[src/rtl/if_stage.sv]
// Instruction fetch: PC register plus IF/ID pipeline register with delayed branches.
// Define IF_ADDR_CHECK_EN to fault fetches that are misaligned or outside 0x3000..0x6FFF.
module if_stage (
  input  logic        clk,
  input  logic        reset,
  input  logic        stall,
  input  logic        flush,
  input  logic        redirect_valid,
  input  logic [31:0] redirect_pc,
  output logic [31:0] im_addr,
  input  logic [31:0] im_instr,
  output logic [31:0] d_instr,
  output logic [31:0] d_pc,
  output logic [31:0] d_pc8,
  output logic        d_valid,
  output logic        d_exc,
  output logic [31:0] fetch_cnt
);

  localparam logic [31:0] RESET_PC = 32'h0000_3000;

  logic [31:0] pc_q, pc_d;
  logic [31:0] instr_q, instr_d;
  logic [31:0] dpc_q, dpc_d;
  logic        valid_q, valid_d;
  logic        exc_q, exc_d;
  logic [31:0] cnt_q, cnt_d;
  logic        fault;

`ifdef IF_ADDR_CHECK_EN
  assign fault = (pc_q[1:0] != 2'b00)
              || (pc_q < 32'h0000_3000)
              || (pc_q > 32'h0000_6FFF);
`else
  assign fault = 1'b0;
`endif

  always_comb begin
    pc_d    = pc_q;
    instr_d = instr_q;
    dpc_d   = dpc_q;
    valid_d = valid_q;
    exc_d   = exc_q;
    cnt_d   = cnt_q;
    if (!stall) begin
      pc_d = redirect_valid ? redirect_pc : pc_q + 32'd4;
    end
    // Flush wins over stall for IF/ID; the delay slot is never squashed by a redirect
    if (flush) begin
      instr_d = '0;
      dpc_d   = pc_q;
      valid_d = 1'b0;
      exc_d   = 1'b0;
    end else if (!stall) begin
      instr_d = fault ? 32'h0 : im_instr;
      dpc_d   = pc_q;
      valid_d = 1'b1;
      exc_d   = fault;
      cnt_d   = cnt_q + 32'd1;
    end
  end

  always_ff @(posedge clk) begin
    if (reset) begin
      pc_q    <= RESET_PC;
      instr_q <= '0;
      dpc_q   <= RESET_PC;
      valid_q <= 1'b0;
      exc_q   <= 1'b0;
      cnt_q   <= '0;
    end else begin
      pc_q    <= pc_d;
      instr_q <= instr_d;
      dpc_q   <= dpc_d;
      valid_q <= valid_d;
      exc_q   <= exc_d;
      cnt_q   <= cnt_d;
    end
  end

  assign im_addr   = pc_q;
  assign d_instr   = instr_q;
  assign d_pc      = dpc_q;
  assign d_pc8     = dpc_q + 32'd8;
  assign d_valid   = valid_q;
  assign d_exc     = exc_q;
  assign fetch_cnt = cnt_q;

endmodule

[config.mk]
export PLATFORM = ihp-sg13g2
export DESIGN_NAME = if_stage
export DESIGN_NICKNAME = d
export VERILOG_FILES = /design/src/rtl/if_stage.sv
export SDC_FILE = /design/constraint.sdc
export NUM_CORES = 1
export LEC_CHECK = 0
export BUFFER_PORTS_ARGS = -buffer_cell sg13g2_buf_1
export CORE_ASPECT_RATIO = 1.4
export CORE_MARGIN = 20
export CORE_UTILIZATION = 43
export CTS_BUF_LIST = sg13g2_buf_4 sg13g2_buf_8
export CTS_CLUSTER_DIAMETER = 50
export DETAILED_ROUTE_END_ITERATION = 7
export GPL_TIMING_DRIVEN = 0
export HOLD_SLACK_MARGIN = 0.05
export PLACE_DENSITY = 0.77
export RECOVER_POWER = 50
export SKIP_LAST_GASP = 1
export SLEW_MARGIN = 20
export SYNTH_ARGS = -nofsm -noshare
export SYNTH_HDL_FRONTEND = slang
export SYNTH_SLANG_ARGS = --single-unit
[constraint.sdc]
create_clock -name clk -period 1.79 [get_ports clk]
set_input_delay 0.0895 -clock clk [delete_from_list [all_inputs] [get_ports clk]]
set_output_delay 0.0895 -clock clk [all_outputs]
set_load 0.01 [all_outputs]
# ---- After elaboration in Yosys (flattened, before gate mapping)
# Index checks and enable logic that the tools add are counted.
# W data, S select, Z words.
dict set report totals {
  register_bits 129
  input_bits 69
  output_inout_bits 162
  elab_cells 16
}
dict set report classes {
  add_sub_neg 3
  eq_ne 1
  n_mux 3
  bitwise 2
  reduce_logical 2
}
# cell n
set op_table {}
lappend op_table {{$mux W32} 3}
lappend op_table {{$add A32 B1 Y32 const B} 1}
lappend op_table {{$add A32 B3 Y32 const B} 1}
lappend op_table {{$add A32 B4 Y32 const B} 1}
lappend op_table {{$ne A2 B1 Y1 const B} 1}
lappend op_table {{$not A1 Y1} 2}
lappend op_table {{$reduce_and A2 Y1} 1}
lappend op_table {{$reduce_or A2 Y1} 1}

# ---- Longest topological paths before layout
# Gate-level depths: netlist of run 1.
dict set report logic_depth {
  depth_word 2
  mapped_depth 8
  ltp_nobuf 5
}

# ---- Worst setup path before layout of run 1
# No wires, ideal clock.
dict set report synth_path {
  path_kind {register to output}
  startpoint {register dpc_q[3] (netlist: d_pc[3])}
  endpoint {output port d_pc8[27]}
  arrival_time_ns 1.271
  required_ns 1.701
  path_slack_ns 0.430
  path_stages_with_launch 8
  n_path_buf 2
  path_cell_list {dfrbpq_1 > buf_8 > nand4_1 > nor3_2 > and4_1 > buf_8 > nand4_1 > xnor2_1}
}
dict set report synth_via {
  elab_chain_len 1
}
# element line_no
set synth_rtl {}
lappend synth_rtl {{from (decl)} 24} ;# logic [31:0] dpc_q, dpc_d;
lappend synth_rtl {{from (signal assigned)} 74} ;# dpc_q <= dpc_d;
lappend synth_rtl {{$add A32 B4 Y32} 84} ;# assign d_pc8 = dpc_q + 32'd8;
lappend synth_rtl {{to (decl)} 14} ;# output logic [31:0] d_pc8,
# Every way passes these cells.

# ---- Worst setup path after layout of run 1
dict set report layout_path {
  startpoint {register pc_q[2] (netlist: im_addr[2])}
  endpoint {register pc_q[21] (netlist: im_addr[21])}
}
dict set report layout_via {
  elab_chain_len 2
}
# element line_no
set layout_rtl {}
lappend layout_rtl {{from (decl)} 22} ;# logic [31:0] pc_q, pc_d;
lappend layout_rtl {{from (signal assigned)} 72} ;# pc_q <= pc_d;
lappend layout_rtl {{$add A32 B3 Y32} 46} ;# pc_d = redirect_valid ? redirect_pc : pc_q + 32'd4;
lappend layout_rtl {{$mux W32} 46}
# Every way passes these cells.
# A chain may end at the register's enable or synchronous reset.

==> results of run 1 <==
==> logic make-up (layout without fill, tap and decap cells) <==
family	Yosys count	count (layout)	share of synthesized area, %
AOI/OAI and AO/OA	174	174	12.78
xor gates and xnor gates	48	48	5.393
buffers and inverters	102	482	6.054
DFF	129	129	48.92
muxes	10	10	1.405
other	2	130	0.1124
and+or+nand+nor	379	379	25.34
==> Yosys cell counts (5+ instances only) <==
cell type | instances | area, µm²
xnor2_1 | 31 | 450.0
nand3_1 | 33 | 299.4
and2_1 | 16 | 145.2
nor2_1 | 48 | 348.4
mux2_1 | 10 | 181.4
nand4_1 | 33 | 359.3
or3_1 | 13 | 165.1
buf_1 | 67 | 486.3
dfrbpq_1 | 129 | 6320
and3_1 | 9 | 114.3
and4_1 | 11 | 159.7
or2_1 | 6 | 54.43
xor2_1 | 17 | 246.8
a21o_1 | 6 | 76.20
nor3_1 | 12 | 108.9
a221oi_1 | 5 | 72.58
o21ai_1 | 36 | 326.6
a22oi_1 | 13 | 141.0
inv_1 | 21 | 114.3
a21oi_1 | 114 | 1034
nor4_1 | 5 | 54.43
nand2_1 | 172 | 1248
nand2b_1 | 16 | 145.2
buf_2 | 9 | 81.65
==> state kept, by name, summed over array words and instances, names as in the netlist <==
register and cells:
d_instr 32, d_pc 32, d_valid 1, fetch_cnt 32, im_addr 32
==> power by group through the flow <==
stage | registers (W) | logic (W) | clock network, W
finish | 0.00406 | 0.000547 | 0.00298
global route | 0.00407 | 0.000604 | 0.00316
CTS | 0.00406 | 0.000541 | 0.00301
detailed placement | 0.00409 | 0.000476 | 0
global placement | 0.00409 | 0.000443 | 0
floorplan | 0.00410 | 0.000244 | 0
==> metrics by stage <==
stage	instance area (µm²)	setup TNS (ns)	setup slack, ns
after floorplan	13850	0	0.4297
after global placement	15500	0	0.1627
after detailed placement	15880	0	0.03403
after CTS	17800	0	0.04547
after global routing	17820	-0.01434	-0.01434
final	17820	0	0.06309
==> how the worst min path moves through the flow <==
stage,endpoint,slack [ns],startpoint,cells after the start
after floorplan,im_addr[0],0.20,redirect_pc[0],2
after global placement,d_instr[1],0.26,im_instr[1],3
after detailed placement,d_instr[9],0.27,im_instr[9],3
after CTS,im_addr[24],0.06,redirect_pc[24],4
after global routing,im_addr[28],0.05,redirect_pc[28],4
final,im_addr[14],0.08,redirect_pc[14],4
==> layout make-up <==
class / instances / share of cell area (%)
clock buffer: 49 / 6.484
timing repair buffer: 332 / 15.92
sequential: 129 / 35.47
buffer: 79 / 3.573
inverter: 21 / 0.6413
multi-input combinational: 611 / 32.58
clock inverter: 1 / 0.03054
tie: 130 / 5.293
==> per-layer routing <==
layer   vias up  GRT usage [%]  wire, µm
Metal1     3861              -         -
Metal2     3472          28.31     19300
Metal3      351          14.20     14180
Metal4        2          1.065      2556
Metal5        -              0         2
==> worst min-delay path: stages <==
cell      delay, ns
buf_1          0.05
nand2b_1       0.08
a21oi_1        0.08
nor3_1         0.05
==> what timing repair did <==
action	CTS	global route
setup buffers	3	4
endpoints found under the hold margin	45	0
pin swaps	1	6
setup endpoints to repair	8	11
hold buffers	45	0
resized for setup	0	7
==> run metrics, run 1 <==
share of the clock period used by the worst path between 90 and 100%; iteration-0 DRC count of the detailed router ~540; largest net degree at the start of global routing 17; pwr dens 425.9 nW/µm²; sequential fraction of design power 53.5%; top library cells by usage in the layout, fill and taps aside buf_1, nand2_1, tiehi; Worst path max stage delay 0.20 ns; count of antenna-violating nets left after detailed routing 0; Syn Inst Count 844; failing checks max-fanout violations; Yosys reg bits 129; GPL Wtd Cong 0.5494; internal power consumption 0.006229 W; synthesized area per cell 15.31 µm²; full die area between 40000 and 50000 µm²; Final #Nets 1422; sequential cell area in the final layout 6323 µm²; mean routed wirelength per cell 26.66 µm; detailed-route vias per instance 5.685; maximum buffer depth of the clock tree 3; wire length reported by the detailed router 36.04 mm; Via Count 7686; CTS Root Cell buf_8; worst setup path end im_addr[21]; data required time at the worst endpoint ~2.0 ns; H-Tree Depth 5; fin crit period 1.727 ns; share of cells above drive strength 1 approximately 5.5%; chain of cells forming the critical path buf_2 -> buf_1 -> nand4_1 -> nor2_2 -> buf_2 -> buf_1 -> nand4_1 -> a21o_1 -> a221oi_1; die width 186.5 µm; max-fanout violation count 1; relative contribution of combinational cells to total power 7.2%; arrival time at the worst endpoint 1.89 ns; P_leak 807.2 nW; clk sink count 129; number of antenna cells inserted 0; number of maximum-capacitance constraint violations 0; count of placed standard cells in the final layout, fillers left out 1352; TritonCTS clock tree done; worst setup slack for register-to-register paths about 0.063 ns; clock buffer count from CTS 49; worst rel slew slack 82.96%; Placement Rows between 50 and 60; RSZ-0062 raised after global routing true; # setup viols final 0; worst min-delay path category in2reg; count of port buffers added during placement roughly 230; IR Drop Worst-Case VDD 0.01479 V; crit-path leading delay family buffers and inverters; core area 29230 µm²; register area share after synthesis 48.92%; Clk network pwr share 39.3%; Netlist cell types 32; final count of hold timing violations 0; Top Ports 231; final number of max-transition violations 0; global router's overall resource usage 10.54%; worst r2r dst im_addr[21]; CP max FO 8; GRT Residual Overflow 0; total standard cell area after synthesis 12920 µm²; run status finished with violations; Peak Freq 0.5791 GHz; vertical extent of the die roughly 250 µm; area occupied by multi-input gates 5808 µm²; number of placed instances with taps included 1252; Layout area overhead 37.98%; clock slew at the register clock pins of the worst setup and hold paths ~0.020 ns; predominant post-synthesis flop cell dfrbpq_1; transition time of the tightest slew-check pin 0.4272 ns; count of yosys warnings during synthesis 1; wire length of the first global-routing pass 54.59 mm; filler cell count 1564; starting utilization of the core area 44.19%; startpoint of the most critical register-to-register path im_addr[2]; number of antenna violations at the first check in global routing 0; first element of the critical path im_addr[2]; slowest library cell on the worst path buf_1; Switching Power 0.001363 W; number of design rule violations left after detail routing 0; launching element type of the critical path register; Final HPWL DP 27.95 mm; via count of the first global-routing pass 7546; worst clock skew 0.01384 ns; Layout Utilization between 60% and 70%; type of the worst setup path reg2reg; R2R cell count 9; total power between 0.007 and 0.008 W; TAP cells 0; critical path endpoint category register; worst skew pair latency around 0.30 ns; switching fraction of total power 17.95%; critical path depth 9; iteration count of the initial detailed-routing pass 4; Hold WS 0.07971 ns; most common cell after layout, fill and taps aside buf_1; number of buffers and inverters on the critical path 4
Note: power is estimated with default switching activity, not from simulation.
==> inputs of run 2 (changes only) <==
Settings changed: ABC_AREA from default to 1, HOLD_SLACK_MARGIN 0.05 to default, PLACE_DENSITY 0.77 to 0.79.
==> run metrics, run 2 <==
Final #Nets 1476 (+3.8%); relative contribution of combinational cells to total power 8.2% (+1.0 points); vertical extent of the die 236.5 µm (-3.5%); worst setup slack for register-to-register paths -0.70 ns (-0.76 ns); predominant post-synthesis flop cell dfrbpq_1; GPL Wtd Cong 0.6101 (+11%); detailed-route vias per instance 5.324 (-6.3%); clk sink count 129 (unchanged); setup_tns -19.45 ns (-19.45 ns); startpoint of the most critical register-to-register path im_addr[5]; clock buffer count from CTS 49 (unchanged); launching element type of the critical path register; switching fraction of total power 18.61% (+0.66 points); Worst path max stage delay 0.18 ns (-0.02 ns); Layout area overhead 55.14%; die width 180.3 µm (-3.3%); starting utilization of the core area 43.88% (-0.31 points); Peak Freq 0.3648 GHz (-37%); sequential fraction of design power 53.3% (-0.2 points); data required time at the worst endpoint 1.70 ns (-0.25 ns); final count of hold timing violations 0 (unchanged); maximum buffer depth of the clock tree 3 (unchanged); top library cells by usage in the layout, fill and taps aside buf_1, inv_1, tiehi; critical path endpoint category output port; largest net degree at the start of global routing 17 (unchanged); most instantiated library cell after synthesis inv_1; # setup viols final 45 (+45); full die area 42640 µm² (-6.7%); max-fanout violation count 1 (unchanged); fin crit period 2.741 ns (+1.014 ns); slowest library cell on the worst path dfrbpq_2; internal power consumption 0.006318 W (+1.4%); IR Drop Worst-Case VDD 0.01069 V (-28%); total standard cell area after synthesis 11860 µm² (-8.2%); pwr dens 422.1 nW/µm² (-0.91%); share of the clock period used by the worst path 153.2% (+57 points); post-synth top area share 53.31% (+4.4 points); DR WL Metal3 14.44 mm (+1.8%); TAP cells 0 (unchanged); CTS Root Cell buf_8; number of maximum-capacitance constraint violations 0 (unchanged); Placement Rows 51 (-3.8%); Clk network pwr share 38.5% (-0.8 points); wire length on Metal2 19.99 mm (+3.6%); Syn Inst Count 757 (-10%); hold path start redirect_pc[3]; worst min-delay path category in2reg; H-Tree Depth 5 (unchanged); crit path setup slack, layout -0.9514 ns (-1.014 ns); GRT Residual Overflow 0 (unchanged); number of antenna cells inserted 0 (unchanged); R2R cell count 22 (+13); count of yosys warnings during synthesis 1 (unchanged); count of antenna-violating nets left after detailed routing 0 (unchanged); worst skew pair latency 0.30 ns (about the same); arrival time at the worst endpoint 2.65 ns (+0.76 ns); iteration-0 DRC count of the detailed router 496 (-7.8%); worst r2r dst im_addr[29]; synthesized area per cell 15.66 µm² (+2.3%); mean routed wirelength per cell 26.36 µm (-1.1%); most common cell after layout, fill and taps aside buf_1; Final HPWL DP 24.61 mm (-12%); Layout Utilization 68.07% (+7.1 points); type of the worst setup path reg2out; count of port buffers added during placement 228 (unchanged); Metal4 Wirelength 2.699 mm (+5.6%); largest cells by area after synthesis dfrbpq_1, o21ai_1, a21oi_1; worst clock skew 0.007083 ns (-0.006755 ns); Post-DP Area 14800 µm² (-6.8%); core area 27020 µm² (-7.6%); via count of the first global-routing pass 7696 (+2.0%); Top Ports 231 (unchanged); Via Count 7502 (-2.4%); wire length reported by the detailed router 37.14 mm (+3.0%); Worst Hold Depth 3 (-1); worst hold path endpoint im_addr[3]; share of cells above drive strength 1 13.77% (+8.3 points); wire length of the first global-routing pass 57.07 mm (+4.6%); number of antenna violations at the first check in global routing 0 (unchanged); worst rel slew slack 87.29% (+4.3 points); transition time of the tightest slew-check pin 0.3188 ns (-0.1085 ns); iteration count of the initial detailed-routing pass 5 (+1); Yosys reg bits 129 (unchanged); failing checks max-fanout violations, negative setup slack; global router's overall resource usage 11.93% (+1.4 points); Switching Power 0.001444 W (+6.0%); P_leak 673.5 nW (-17%); clock slew at the register clock pins of the worst setup and hold paths 0.02 ns (about the same); cell type with the largest total area after synthesis dfrbpq_1; register area share after synthesis 53.31% (+4.4 points); Netlist cell types 29 (-9.4%); CP max FO 3 (-5); number of design rule violations left after detail routing 0 (unchanged); final number of max-transition violations 0 (unchanged); RSZ-0062 raised after global routing true; Design Area, Final 18390 µm² (+3.2%); synth cell count leaders inv_1, dfrbpq_1, o21ai_1, a21oi_1, nor2_1; TritonCTS clock tree done; Crit path top cell by count nand2_2; run status finished with violations
-- run 2: changes by cell type after synthesis, moves of 13 or more --
cell,before,now
a221oi_1,5,25
inv_1,21,136
o21ai_1,36,102
or3_1,13,0
a21oi_1,114,83
nor3_1,12,35
buf_1,67,41
nand2_1,172,36
nand3_1,33,7
xnor2_1,31,45
nand4_1,33,10
and2_1,16,3
xor2_1,17,3
-- run 2: worst max-delay path, delay by kind of cell (launching register included) --
kind	cells	cell delay [ns]
and+or+nand+nor	27	2.12
DFF	1	0.18
buffers and inverters	1	0.08
-- run 2: repair_timing --
item / 4_1_cts / 5_1_grt
hold endpoints to repair: 58 / 0
endpoints found under the setup margin: 45 / 62
hold buffers: 58 / 0
pin swaps: 29 / 50
setup buffers: 198 / 64
resized for setup: 17 / 77
-- run 2: area by class of cell --
class	instances	area (µm²)
fill	1258	8627
tie	130	943.5
inverter	138	783.8
sequential	129	6329
clock inverter	4	21.77
clock buffer	49	1156
buffer	41	297.6
multi-input combinational	447	4712
timing repair buffer	471	4150
-- run 2: cells by family after synthesis --
group | Yosys count | synth area share, %
buf+inv | 179 | 8.907
compound gates | 212 | 17.43
xor+xnor | 48 | 5.877
simple gates | 187 | 14.36
flops | 129 | 53.31
other cells | 2 | 0.1224
-- run 2: routing by layer --
metal | GRT usage [%] | vias up | share of wire [%]
Metal5 | 0 | - | 0.019
Metal1 | - | 3771 | -
Metal3 | 16.11 | 298 | 39
Metal4 | 1.690 | 2 | 7.3
Metal2 | 32.34 | 3431 | 54
-- run 2: worst max path at each step --
stage                        to  cells past startpoint  startpoint  slack, ns
finish                d_pc8[31]                     28     d_pc[3]      -0.95
global placement    im_addr[31]                     14  im_addr[3]      -1.01
CTS                   d_pc8[31]                     28     d_pc[4]      -1.02
floorplan           im_addr[31]                     14  im_addr[3]      -0.55
detailed placement  im_addr[31]                     14  im_addr[3]      -1.10
global route          d_pc8[31]                     28     d_pc[3]      -1.18
-- run 2: power by group through the flow --
stage / registers (W) / clock network [W] / logic, W
after detailed placement: 0.00417 / 0 / 0.000511
after floorplan: 0.00418 / 0 / 0.000249
after global routing: 0.00415 / 0.00315 / 0.000704
after global placement: 0.00416 / 0 / 0.000481
after CTS: 0.00414 / 0.00300 / 0.000602
final: 0.00414 / 0.00299 / 0.000634
-- run 2: metrics by stage --
| step | hold slack (ns) | instances | worst slack, ns | power [W] |
|---|---|---|---|---|
| floorplan | 0.1884 | 885 | -0.5544 | 0.004424 |
| global placement | 0.2512 | 1113 | -1.007 | 0.004641 |
| detailed placement | 0.2552 | 1149 | -1.095 | 0.004677 |
| CTS | 0.002597 | 1458 | -1.022 | 0.007734 |
| global route | 0.007853 | 1409 | -1.179 | 0.007999 |
| finish | 0.01003 | 1409 | -0.9514 | 0.007763 |
==> inputs of run 3 (changes only) <==
Settings changed: CORE_ASPECT_RATIO 1.4 to default, CORE_UTILIZATION 43 to 40, CTS_CLUSTER_SIZE from default to 7, PLACE_DENSITY 0.79 to 0.74.
==> run metrics, run 3 (synthesis gave the netlist of run 2 again) <==
Top Ports 231 (unchanged); most common cell after layout, fill and taps aside buf_1; number of buffers and inverters on the critical path 21 (+20); count of port buffers added during placement 228 (unchanged); run status finished with violations; IR Drop Worst-Case VDD 0.006091 V (-43%); clk sink count 129 (unchanged); number of design rule violations left after detail routing 0 (unchanged); Post-DP Area 14800 µm² (unchanged); slowest library cell on the worst path dfrbpq_2; detailed-route vias per instance 5.257 (-1.3%); via count of the first global-routing pass 7992 (+3.8%); # setup viols final 51 (+13%); Worst Hold Depth 3 (unchanged); fin crit period 3.015 ns (+0.2739 ns); clock buffer count from CTS 49 (unchanged); arrival time at the worst endpoint 2.93 ns (+0.28 ns); mean routed wirelength per cell 25.80 µm (-2.1%); share of the clock period used by the worst path 168.5% (+15 points); iteration-0 DRC count of the detailed router 395 (-20%); GPL Wtd Cong 0.5971 (-2.1%); RSZ-0062 raised after global routing true; type of the worst setup path reg2out; wire length of the first global-routing pass 57.51 mm (+0.77%); starting utilization of the core area 41.48% (-2.4 points); max-fanout violation count 1 (unchanged); count of antenna-violating nets left after detailed routing 0 (unchanged); worst slack at placement -1.082 ns (+0.01324 ns); full die area 45010 µm² (+5.6%); GRT Residual Overflow 0 (unchanged); top library cells by usage in the layout, fill and taps aside buf_1, inv_1, tiehi; transition time of the tightest slew-check pin 0.2864 ns (-0.03236 ns); Final HPWL DP 24.45 mm (-0.67%); Layout area overhead 58.86%; data required time at the worst endpoint 1.70 ns (about the same); number of maximum-capacitance constraint violations 0 (unchanged); number of antenna cells inserted 0 (unchanged); die width 212.2 µm (+18%); share of cells above drive strength 1 13.51% (-0.26 points); Via Count 7744 (+3.2%); P_leak 737.8 nW (+9.5%); worst clock skew 0.007824 ns (+0.0007413 ns); TritonCTS clock tree done; number of placed instances with taps included 1149 (unchanged); Worst path max stage delay 0.19 ns (about the same); TAP cells 0 (unchanged); critical path depth 32 (+14%); vertical extent of the die 212.2 µm (-10%); largest net degree at the start of global routing 17 (unchanged); launching element type of the critical path register; iteration count of the initial detailed-routing pass 5 (unchanged); R2R cell count 20 (-9.1%); number of antenna violations at the first check in global routing 0 (unchanged); worst skew pair latency 0.30 ns (about the same); failing checks max-fanout violations, negative setup slack; worst rel slew slack 88.58% (+1.3 points); final count of hold timing violations 0 (unchanged); wire length reported by the detailed router 38.01 mm (+2.3%); crit-path leading delay family buffers and inverters; crit path setup slack, layout -1.225 ns (-0.2739 ns); final number of max-transition violations 0 (unchanged); count of placed standard cells in the final layout, fillers left out 1473 (+4.5%); Design Area, Final 18830 µm² (+2.4%); pwr dens 411.3 nW/µm² (-2.6%); Crit path top cell by count buf_1; maximum buffer depth of the clock tree 3 (unchanged); H-Tree Depth 5 (unchanged); worst min-delay path category in2reg; critical path endpoint category output port; CTS Root Cell buf_8; CP max FO 2 (-1); Placement Rows 44 (-14%); clock slew at the register clock pins of the worst setup and hold paths 0.03 ns (about the same); global router's overall resource usage 11.31% (-0.63 points); core area 28580 µm² (+5.8%); Peak Freq 0.3316 GHz (-9.1%); Final #Nets 1541 (+4.4%)
-- run 3: final timing paths --
check | slack [ns] | endpoint | start
setup / recovery | -1.23 | d_pc8[14] | d_pc[3]
setup reg to reg | -0.68 | im_addr[31] | im_addr[3]
hold reg to reg | 0.30 | d_valid | d_valid
hold / removal | 0.04 | im_addr[29] | redirect_pc[29]
-- run 3: cell type report --
class	instances	area [µm²]
clock inverters	3	16.33
inverters	138	772.9
multi-input cells	447	4717
clock buffers	49	1156
flip-flops and latches	129	6334
repair buffers	536	4596
plain buffers	41	297.6
fillers	1396	9747
tie cells	130	943.5
-- run 3: per-stage QoR --
stage	utilization [%]	power (W)	TNS [ns]	hold slack, ns
after global routing	65.90	0.007996	-34.16	0.01599
after CTS	66.18	0.007731	-22.75	0.01322
after global placement	50.86	0.004638	-18.83	0.2528
after detailed placement	51.77	0.004671	-21.53	0.2545
after floorplan	-	0.004424	-6.952	0.1884
final	65.90	0.007745	-24.07	0.03769
-- run 3: what timing repair did --
item	4_1_cts	5_1_grt
endpoints found under the setup margin	45	63
pin swaps	37	47
hold buffers	61	0
endpoints found under the hold margin	61	0
setup buffers	262	111
gates resized for setup	35	57
gates cloned	0	0
-- run 3: per-layer routing --
metal   global-route usage [%]  wire length (µm)  share of wire (%)  vias up
Metal1                       -                 -                  -     3904
Metal4                   2.230              2889                7.6        4
Metal5                       0                 5              0.013        -
Metal3                   15.23             14870                 39      317
Metal2                   29.71             20240                 53     3519
-- run 3: power by group --
part / internal [W] / switching [W]
Clock: 0.00200 / 0.000970
Combinational: 0.000261 / 0.000373
Sequential: 0.00406 / 0.0000814
Total: 0.00632 / 0.00142
-- run 3: tightest hold or removal path, cell delays in order --
cell     delay [ns]
buf_1          0.07
a22oi_1        0.07
a21oi_1        0.07
